[config.mk]
export PLATFORM = ihp-sg13g2
export DESIGN_NAME = y_conv_accumulator
export DESIGN_NICKNAME = d
export VERILOG_FILES = /design/src/rtl/conv_pkg.sv /design/src/rtl/conv_mac.sv /design/src/rtl/y_conv_accumulator.sv
export SDC_FILE = /design/constraint.sdc
export NUM_CORES = 1
export LEC_CHECK = 0
export ABC_AREA = 1
export BUFFER_PORTS_ARGS = -buffer_cell sg13g2_buf_4
export CORE_ASPECT_RATIO = 1.5
export CORE_MARGIN = 24
export CORE_UTILIZATION = 65
export DETAILED_ROUTE_END_ITERATION = 10
export PLACE_DENSITY = 0.93
export RECOVER_POWER = 100
export SLEW_MARGIN = 10
export SYNTH_ARGS = -nofsm -noshare
export SYNTH_HDL_FRONTEND = slang
export SYNTH_SLANG_ARGS = --single-unit
[constraint.sdc]
create_clock -name clk -period 4.3 [get_ports clk]
set_clock_uncertainty 0.1 [all_clocks]
set_input_delay 0.43 -clock clk [delete_from_list [all_inputs] [get_ports clk]]
set_output_delay 0.43 -clock clk [all_outputs]
set_load 0.01 [all_outputs]
[src/rtl/conv_pkg.sv]
// Shared widths, FSM state type and magnitude helper for the Sobel-style convolution blocks.
package conv_pkg;

  localparam int unsigned COEF_W  = 5;
  localparam int unsigned PIX_W   = 4;
  localparam int unsigned N_TAPS  = 6;
  localparam int unsigned ACC_W   = 12;
  localparam int unsigned PROD_W  = COEF_W + PIX_W;
  localparam int unsigned CNT_W   = $clog2(N_TAPS);
  localparam int unsigned MAG_MAX = (1 << PIX_W) - 1;

  typedef enum logic [1:0] {IDLE, ACC, CHK} acc_state_t;

  // |v| of a signed accumulator value, saturated to the pixel range
  function automatic logic [PIX_W-1:0] sat_mag(input logic [ACC_W-1:0] v);
    logic [ACC_W-1:0] m;
    m = v[ACC_W-1] ? (~v + ACC_W'(1)) : v;
    return (m > ACC_W'(MAG_MAX)) ? '1 : m[PIX_W-1:0];
  endfunction

endpackage

[src/rtl/conv_mac.sv]
// Combinational signed-coefficient x unsigned-pixel multiply-accumulate step.
module conv_mac
  import conv_pkg::*;
(
  input  logic [ACC_W-1:0]  acc,
  input  logic [COEF_W-1:0] a,
  input  logic [COEF_W-1:0] b,
  output logic [ACC_W-1:0]  acc_next_c
);

  logic signed [PROD_W-1:0] a_ext;
  logic signed [PROD_W-1:0] b_ext;
  logic signed [PROD_W-1:0] prod;

  // b carries a zero-extended pixel, so widening it unsigned keeps it positive
  always_comb begin
    a_ext      = PROD_W'($signed(a));
    b_ext      = PROD_W'(b);
    prod       = a_ext * b_ext;
    acc_next_c = acc + ACC_W'(prod);
  end

endmodule

[src/rtl/y_conv_accumulator.sv]
// Y-direction gradient accumulator: sums six coefficient x pixel products per window.
// Optional macro SEQ_CHECK_EN adds a sticky seq_err flag for sequencer misalignment.
module y_conv_accumulator
  import conv_pkg::*;
(
  input  logic              clk,
  input  logic              rst,
  input  logic              calc_enable,
  input  logic [COEF_W-1:0] a,
  input  logic [COEF_W-1:0] b,
  input  logic              calc_done,
  output logic [ACC_W-1:0]  grad,
  output logic [PIX_W-1:0]  grad_mag,
  output logic              grad_valid,
`ifdef SEQ_CHECK_EN
  output logic              seq_err,
`endif
  output logic              busy
);

  acc_state_t       state_q, state_d;
  logic [ACC_W-1:0] acc_q, acc_d;
  logic [CNT_W-1:0] tap_cnt_q, tap_cnt_d;
  logic [ACC_W-1:0] grad_q, grad_d;
  logic [PIX_W-1:0] grad_mag_q, grad_mag_d;
  logic             grad_valid_q, grad_valid_d;
  logic             busy_q, busy_d;
  logic [ACC_W-1:0] acc_next_c;

  conv_mac u_mac (
    .acc        (acc_q),
    .a          (a),
    .b          (b),
    .acc_next_c (acc_next_c)
  );

  always_ff @(posedge clk) begin
    if (rst) begin
      state_q      <= IDLE;
      acc_q        <= '0;
      tap_cnt_q    <= '0;
      grad_q       <= '0;
      grad_mag_q   <= '0;
      grad_valid_q <= 1'b0;
      busy_q       <= 1'b0;
    end else begin
      state_q      <= state_d;
      acc_q        <= acc_d;
      tap_cnt_q    <= tap_cnt_d;
      grad_q       <= grad_d;
      grad_mag_q   <= grad_mag_d;
      grad_valid_q <= grad_valid_d;
      busy_q       <= busy_d;
    end
  end

  always_comb begin
    state_d = state_q;
    unique case (state_q)
      IDLE:    if (calc_enable) state_d = ACC;
      ACC:     if (tap_cnt_q == CNT_W'(N_TAPS - 1)) state_d = CHK;
      CHK:     state_d = IDLE;
      default: state_d = IDLE;
    endcase
  end

  // Operands are only folded in while in ACC; outside it a/b are ignored
  always_comb begin
    acc_d        = acc_q;
    tap_cnt_d    = tap_cnt_q;
    grad_d       = grad_q;
    grad_mag_d   = grad_mag_q;
    grad_valid_d = 1'b0;
    busy_d       = (state_d != IDLE);
    unique case (state_q)
      IDLE: begin
        if (calc_enable) begin
          acc_d     = '0;
          tap_cnt_d = '0;
        end
      end
      ACC: begin
        acc_d     = acc_next_c;
        tap_cnt_d = tap_cnt_q + CNT_W'(1);
      end
      CHK: begin
        grad_d       = acc_q;
        grad_mag_d   = sat_mag(acc_q);
        grad_valid_d = 1'b1;
      end
      default: ;
    endcase
  end

`ifdef SEQ_CHECK_EN
  logic seq_err_q, seq_err_d;

  // calc_done must coincide exactly with CHK
  always_comb begin
    seq_err_d = seq_err_q;
    if ((state_q == CHK) != calc_done) seq_err_d = 1'b1;
  end

  always_ff @(posedge clk) begin
    if (rst) seq_err_q <= 1'b0;
    else     seq_err_q <= seq_err_d;
  end

  assign seq_err = seq_err_q;
`else
  logic unused_calc_done;
  assign unused_calc_done = calc_done;
`endif

  assign grad       = grad_q;
  assign grad_mag   = grad_mag_q;
  assign grad_valid = grad_valid_q;
  assign busy       = busy_q;

endmodule

==> impl_metrics.json, run 1 <==
{
  "status": "complete, no violations",
  "ys_warn_count": 1,
  "drt_iter0_drc": 255,
  "place_congestion": 0.504,
  "cts-root-buf": "buf_4",
  "ys_seq_area_share_pct": 34.7,
  "synth_area_mm2": 0.00494,
  "ctsLongestPathBuffers": 2,
  "crit-reg2reg-capture": "acc_q[11]$_SDFFE_PP0P_",
  "clock.fmax_mhz": 360,
  "p_leak_nw": 120,
  "cts.repair.resized": 0,
  "areaGrowthSynthToFinish_pct": 14.7,
  "fin_crit_ns": 2.78,
  "reg2reg_from": "acc_q[0]$_SDFFE_PP0P_",
  "hold_viol_final": 0,
  "syn_area_per_cell_um2": 12.1,
  "via_per_inst": 5.80,
  "io_pins": 32,
  "syn_inst": 407,
  "r2r_slack_ns": 2.05,
  "rows": 27,
  "required_ns": 4.30,
  "slew_violations": 0,
  "n_antenna_cell": 0,
  "crit_path_start_kind": "input pin",
  "critPathMaxStageDelay_ns": 0.17,
  "drv_fanout": 0,
  "crit_type": "input pin to flop",
  "cts_buffers": 9,
  "path_max_fanout": 6,
  "yosysUniqueCellTypes": 28,
  "drv_cap": 0,
  "min_path_type": "flop to flop",
  "cts.sinks": 35,
  "crit_top_cell": "nand2_1",
  "grt_max_degree": 9,
  "finalPower_uw": 829,
  "overflow": 0,
  "nWellTaps": 0,
  "gr-usage-all-layers_pct": 7.40,
  "rsz0062_at_grt": "false",
  "min-delay-start": "acc_q[2]$_SDFFE_PP0P_",
  "worstHoldEndpoint": "acc_q[2]$_SDFFE_PP0P_",
  "place_hpwl_um": 7240,
  "grt_pass1_vias": 2618,
  "clk_latency_ns": 0.22,
  "antenna_found_initial": 0,
  "drc": 0,
  "antenna_left": 0,
  "post-cts-setup-buffers": 0,
  "wl_per_cell_um": 19.2,
  "cp-end-kind": "flop",
  "critPathBufInv": 1,
  "clk_pin_slew_worst_paths_ns": 0.04,
  "wl_metal2_um": 5350,
  "ctsHoldBuffers": 0,
  "die_x_um": 119,
  "cts_max_level": 3,
  "start_util_pct": 68.1,
  "post-route-period-util_pct": 64.7,
  "dr_wl_metal4_um": 709,
  "cp_slowest_cell": "nand3_1",
  "fp.dieArea_mm2": 0.0184,
  "powerDensity_mw_per_mm2": 146,
  "min_path_cells": 2,
  "wirelength_um": 9310,
  "layout-drive-gt1-share_pct": 7.20,
  "cp.arrival_ns": 2.78,
  "setup-violations-final": 0,
  "tightest_slew_ns": 0.362,
  "ys_ff_latch": 35,
  "relSlewSlack_pct": 85.6,
  "io_buffers": 30,
  "vias": 2821,
  "fin_nets": 497,
  "vdd_ir_drop_max_uv": 1870,
  "critical-path-top-delay-family": "simple AND/OR/NAND/NOR gates",
  "path_depth": 22,
  "cts_tree": "done",
  "crit_path_cell_trace": "buf_1 -> nand2_1 -> nand2_1 -> nand2_1 -> nand2_1 -> nand3_1 -> a21oi_2 -> nand3_1 -> nand3_1 -> nand3_1 -> nand3_1 -> nand3_1 -> nand2_1 -> nand2_1 -> a21oi_1 -> nor2_1 -> nor2b_1 -> nand4_1 -> nand2_1 -> nand2_1 -> nand2_1 -> nor2b_2",
  "core_area_mm2": 0.00725,
  "die_h_um": 155,
  "reg2reg_depth": 19,
  "metal3_length_um": 3250,
  "grt_pass1_wl_um": 15800,
  "setup_tns_ns": 0,
  "drtPass1Iterations": 4
}
cell usage after synthesis (all sizes together):
library cell  number  area share, %
xor2               5            1.5
nor2b             11            2.2
tiehi              1           0.15
xnor2             21            6.2
a21oi             48            9.0
nor4               2           0.44
and2               4           0.74
a22oi              2           0.44
a221oi             1           0.29
nand4              6            1.3
o21ai             29            5.3
nor3               7            1.3
nand2             94             15
nand3b             4            1.0
nand2b             7            1.4
buf                8            1.2
inv               47            5.5
nor2              36            5.4
dfrbpq            35             35
nand3             36            6.6
or2                3           0.55
cell families after synthesis:
group                  count (synthesis)  synth area share (%)
AND/OR/NAND/NOR                      210                  35.7
AO/OA/AOI/OAI                         80                  15.1
buffers and inverters                 55                  6.65
flip-flops                            35                  34.7
XOR/XNOR                              26                  7.65
other                                  1                 0.147
layout make-up:
class / instances / area, um^2
fill: 365 / 1590
sequential: 35 / 1710
timing repair buffer: 39 / 399
clock buffer: 9 / 131
inverter: 47 / 270
tie: 35 / 254
multi-input combinational: 316 / 2860
clock inverter: 5 / 27.2
report_power, final:
| part | internal [mW] | switching, mW |
|---|---|---|
| Combinational | 0.0804 | 0.124 |
| Sequential | 0.458 | 0.00968 |
| Clock | 0.0801 | 0.0771 |
| Total | 0.618 | 0.211 |
metal layers:
layer	vias up	track usage, %	share of wire, %
Metal1	1480	-	-
Metal2	1215	21.7	57
Metal3	126	9.05	35
Metal4	0	0.381	7.6
Metal5	-	0	0
state kept, by name, summed over array words and instances (netlist names):
name / count
grad: 12
acc_q: 12
tap_cnt_q: 3
grad_valid: 1
grad_mag: 4
state_q: 2
busy: 1
worst min-delay path, stage by stage (launching register included):
cell	delay, ns
dfrbpq_1	0.18
nand2_1	0.04
a21oi_1	0.05
placed cells by master, fill, tap and decap left out, drive strengths merged, types with 11 or more instances in the layout:
| cell | synthesis | layout |
|---|---|---|
| inv | 47 | 52 |
| o21ai | 29 | 29 |
| buf | 8 | 42 |
| dfrbpq | 35 | 35 |
| tiehi | 1 | 35 |
| nor2b | 11 | 11 |
| nand3 | 36 | 36 |
| nand2 | 94 | 94 |
| xnor2 | 21 | 21 |
| nor2 | 36 | 36 |
| a21oi | 48 | 48 |
worst max path at each step:
stage | from | end | slack, ns
finish | b[1] | acc_q[11]$_SDFFE_PP0P_ | 1.52
global route | b[1] | acc_q[11]$_SDFFE_PP0P_ | 1.18
CTS | a[4] | acc_q[11]$_SDFFE_PP0P_ | 1.77
detailed placement | a[4] | acc_q[11]$_SDFFE_PP0P_ | 1.57
global placement | a[1] | acc_q[11]$_SDFFE_PP0P_ | 1.65
floorplan | b[0] | acc_q[11]$_SDFFE_PP0P_ | 1.98
stage by stage:
step	cell area, um^2	setup WS [ns]	cells	utilization (%)	hold WS [ns]
floorplan	5180	1.98	441	-	0.181
global placement	5620	1.65	472	77.6	0.195
detailed placement	5620	1.57	472	77.6	0.199
CTS	5780	1.77	486	79.8	0.211
global route	5660	1.18	486	78.1	0.237
finish	5660	1.52	486	78.1	0.208
(Power assumes the default switching activity.)
==> run 2: changes to the inputs <==
Settings changed: CORE_UTILIZATION 65 to 60, PLACE_DENSITY 0.93 to 0.87.
Clock period 4.3 ns to 2.7 ns, I/O delays scaled along.
==> run 2 against run 1 <==
  * Worst hold slack worse by 0.12 ns
  * Non-clock buffer count stayed put
  * Total power is 58% higher
  * First-iteration DRC count is 53% lower
  * Combinational power is 58% higher
  * Largest power group unchanged
  * Highest routed layer unchanged
  * Sequential cell count stayed put
  * Critical endpoint unchanged
==> impl_metrics.json, run 2 (synthesis results as in run 1) <==
{
  "relSlewSlack_pct": 86.4,
  "power.internal_uw": 986,
  "fin_nets": 497,
  "die_h_um": 159,
  "cts.sinks": 35,
  "antenna_left": 0,
  "p_leak_nw": 158,
  "cts.repair.resized": 0,
  "busiest_layer": "Metal2",
  "drt_iter0_drc": 121,
  "clk_latency_ns": 0.22,
  "layout-drive-gt1-share_pct": 8.02,
  "overflow": 0,
  "metal3_length_um": 3190,
  "slew_violations": 0,
  "n_antenna_cell": 0,
  "crit_type": "input pin to flop",
  "dp_slack_ns": 0.136,
  "grt_use_metal3_pct": 8.43,
  "clock_power_share_pct": 18.7,
  "drc": 0,
  "ctsLongestPathBuffers": 2,
  "wirelength_um": 8460,
  "p_seq_share_pct": 56.8,
  "hold_viol_final": 0,
  "setup_slack_ns": 0.284,
  "clock.fmax_mhz": 414,
  "cts_tree": "done",
  "drv_cap": 0,
  "fp.dieArea_mm2": 0.0194,
  "cts_max_level": 3,
  "ctsHoldBuffers": 0,
  "core_area_mm2": 0.00782,
  "final_core_util_pct": 72.9,
  "power_frac_comb_pct": 24.6,
  "fin_crit_ns": 2.42,
  "sw_frac_of_total_pct": 24.8,
  "rsz0062_at_grt": "false",
  "tightest_slew_ns": 0.341,
  "layout_commonest_cell": "nand2_1",
  "status": "complete, no violations",
  "p_switching_uw": 324,
  "min_path_type": "input pin to flop",
  "wl_per_cell_um": 17.4,
  "start_util_pct": 63.1,
  "final_cells": 486,
  "cts-root-buf": "buf_4",
  "wl_metal2_um": 4920,
  "via_per_inst": 5.47,
  "fin_hold_ws_ns": 0.0903,
  "cp-end-kind": "flop",
  "clk_pin_slew_worst_paths_ns": 0.04,
  "place_hpwl_um": 7070,
  "antenna_found_initial": 0,
  "grt_pass1_vias": 2461,
  "crit_path_start_kind": "input pin",
  "vias": 2656,
  "dr_wl_metal4_um": 347,
  "required_ns": 2.71,
  "most-common-layout-cells": "nand2_1 (84), inv_1 (50), a21oi_1 (47)",
  "design_area_mm2": 0.00570,
  "placed_area_mm2": 0.00562,
  "nWellTaps": 0,
  "grt_max_degree": 9,
  "die_x_um": 122,
  "post-route-period-util_pct": 89.5,
  "io_buffers": 30,
  "finalPower_mw": 1.31,
  "grt_pass1_wl_um": 13900,
  "cts_buffers": 9,
  "rows": 28,
  "place_congestion": 0.479,
  "post-cts-setup-buffers": 0,
  "areaGrowthSynthToFinish_pct": 15.5,
  "metal2_usage_pct": 16.9,
  "drv_fanout": 0,
  "gr-usage-all-layers_pct": 6.17,
  "drtPass1Iterations": 4,
  "setup_tns_ns": 0,
  "use_metal4_pct": 0.116,
  "place_inst": 472,
  "vdd_ir_drop_max_uv": 2330,
  "io_pins": 32,
  "path_max_fanout": 8,
  "cp.arrival_ns": 2.42,
  "setup-violations-final": 0,
  "powerDensity_mw_per_mm2": 230
}
==> run 2: cell types whose count changed in the layout (fill, tap and decap cells not counted) <==
| cell | change |
|---|---|
| nor2b_1 | -1 |
| nand2_1 | -1 |
| nand2_2 | +1 |
| dlygate4sd2_1 | +3 |
| nor2b_2 | +1 |
| buf_1 | -4 |
| buf_4 | +1 |
| nor2_2 | +1 |
| nor2_1 | -1 |
==> run 2: power groups by stage <==
stage	Clock, mW	Combinational, mW	Sequential [mW]
finish	0.245	0.322	0.744
global placement	0	0.309	0.752
CTS	0.252	0.321	0.744
global route	0.272	0.363	0.746
floorplan	0	0.260	0.748
detailed placement	0	0.320	0.752
==> run 2: area by class of cell <==
type	count	area, um^2
Tie cell	35	254
Timing Repair Buffer	39	428
Inverter	47	270
Clock buffer	9	131
Clock inverter	5	27.2
Multi-Input combinational cell	316	2880
Sequential cell	35	1710
Fill cell	388	2120
==> run 2: final timing paths <==
kind | from | to | slack (ns) | depth (start not counted)
max | a[4] | acc_q[11]$_SDFFE_PP0P_ | 0.28 | 22
min | rst | grad_valid$_SDFF_PP0_ | 0.09 | 2
max reg2reg | acc_q[0]$_SDFFE_PP0P_ | acc_q[11]$_SDFFE_PP0P_ | 0.57 | 19
min reg2reg | acc_q[2]$_SDFFE_PP0P_ | acc_q[2]$_SDFFE_PP0P_ | 0.21 | 2
==> run 2: critical path, cell delays in order <==
cell and delay [ns]:
buf_4 0.10, inv_8 0.04, nor2_2 0.05, nand2_1 0.09, nand3_1 0.08, nand3_1 0.17, a21oi_2 0.14, nand3_1 0.16
nand3_1 0.09, nand3_1 0.17, nand3_1 0.09, nand3_1 0.13, nand2_1 0.06, nand2_1 0.09, a21oi_1 0.16, nor2_2 0.07
nor2b_2 0.08, nand4_1 0.10, nand2_1 0.09, nand2_1 0.06, nand2_1 0.05, nor2b_2 0.09
==> run 2: routing by layer <==
metal	up-vias	share of wire (%)
Metal1	1480	-
Metal2	1115	58
Metal3	61	38
Metal4	0	4.1
Metal5	-	0
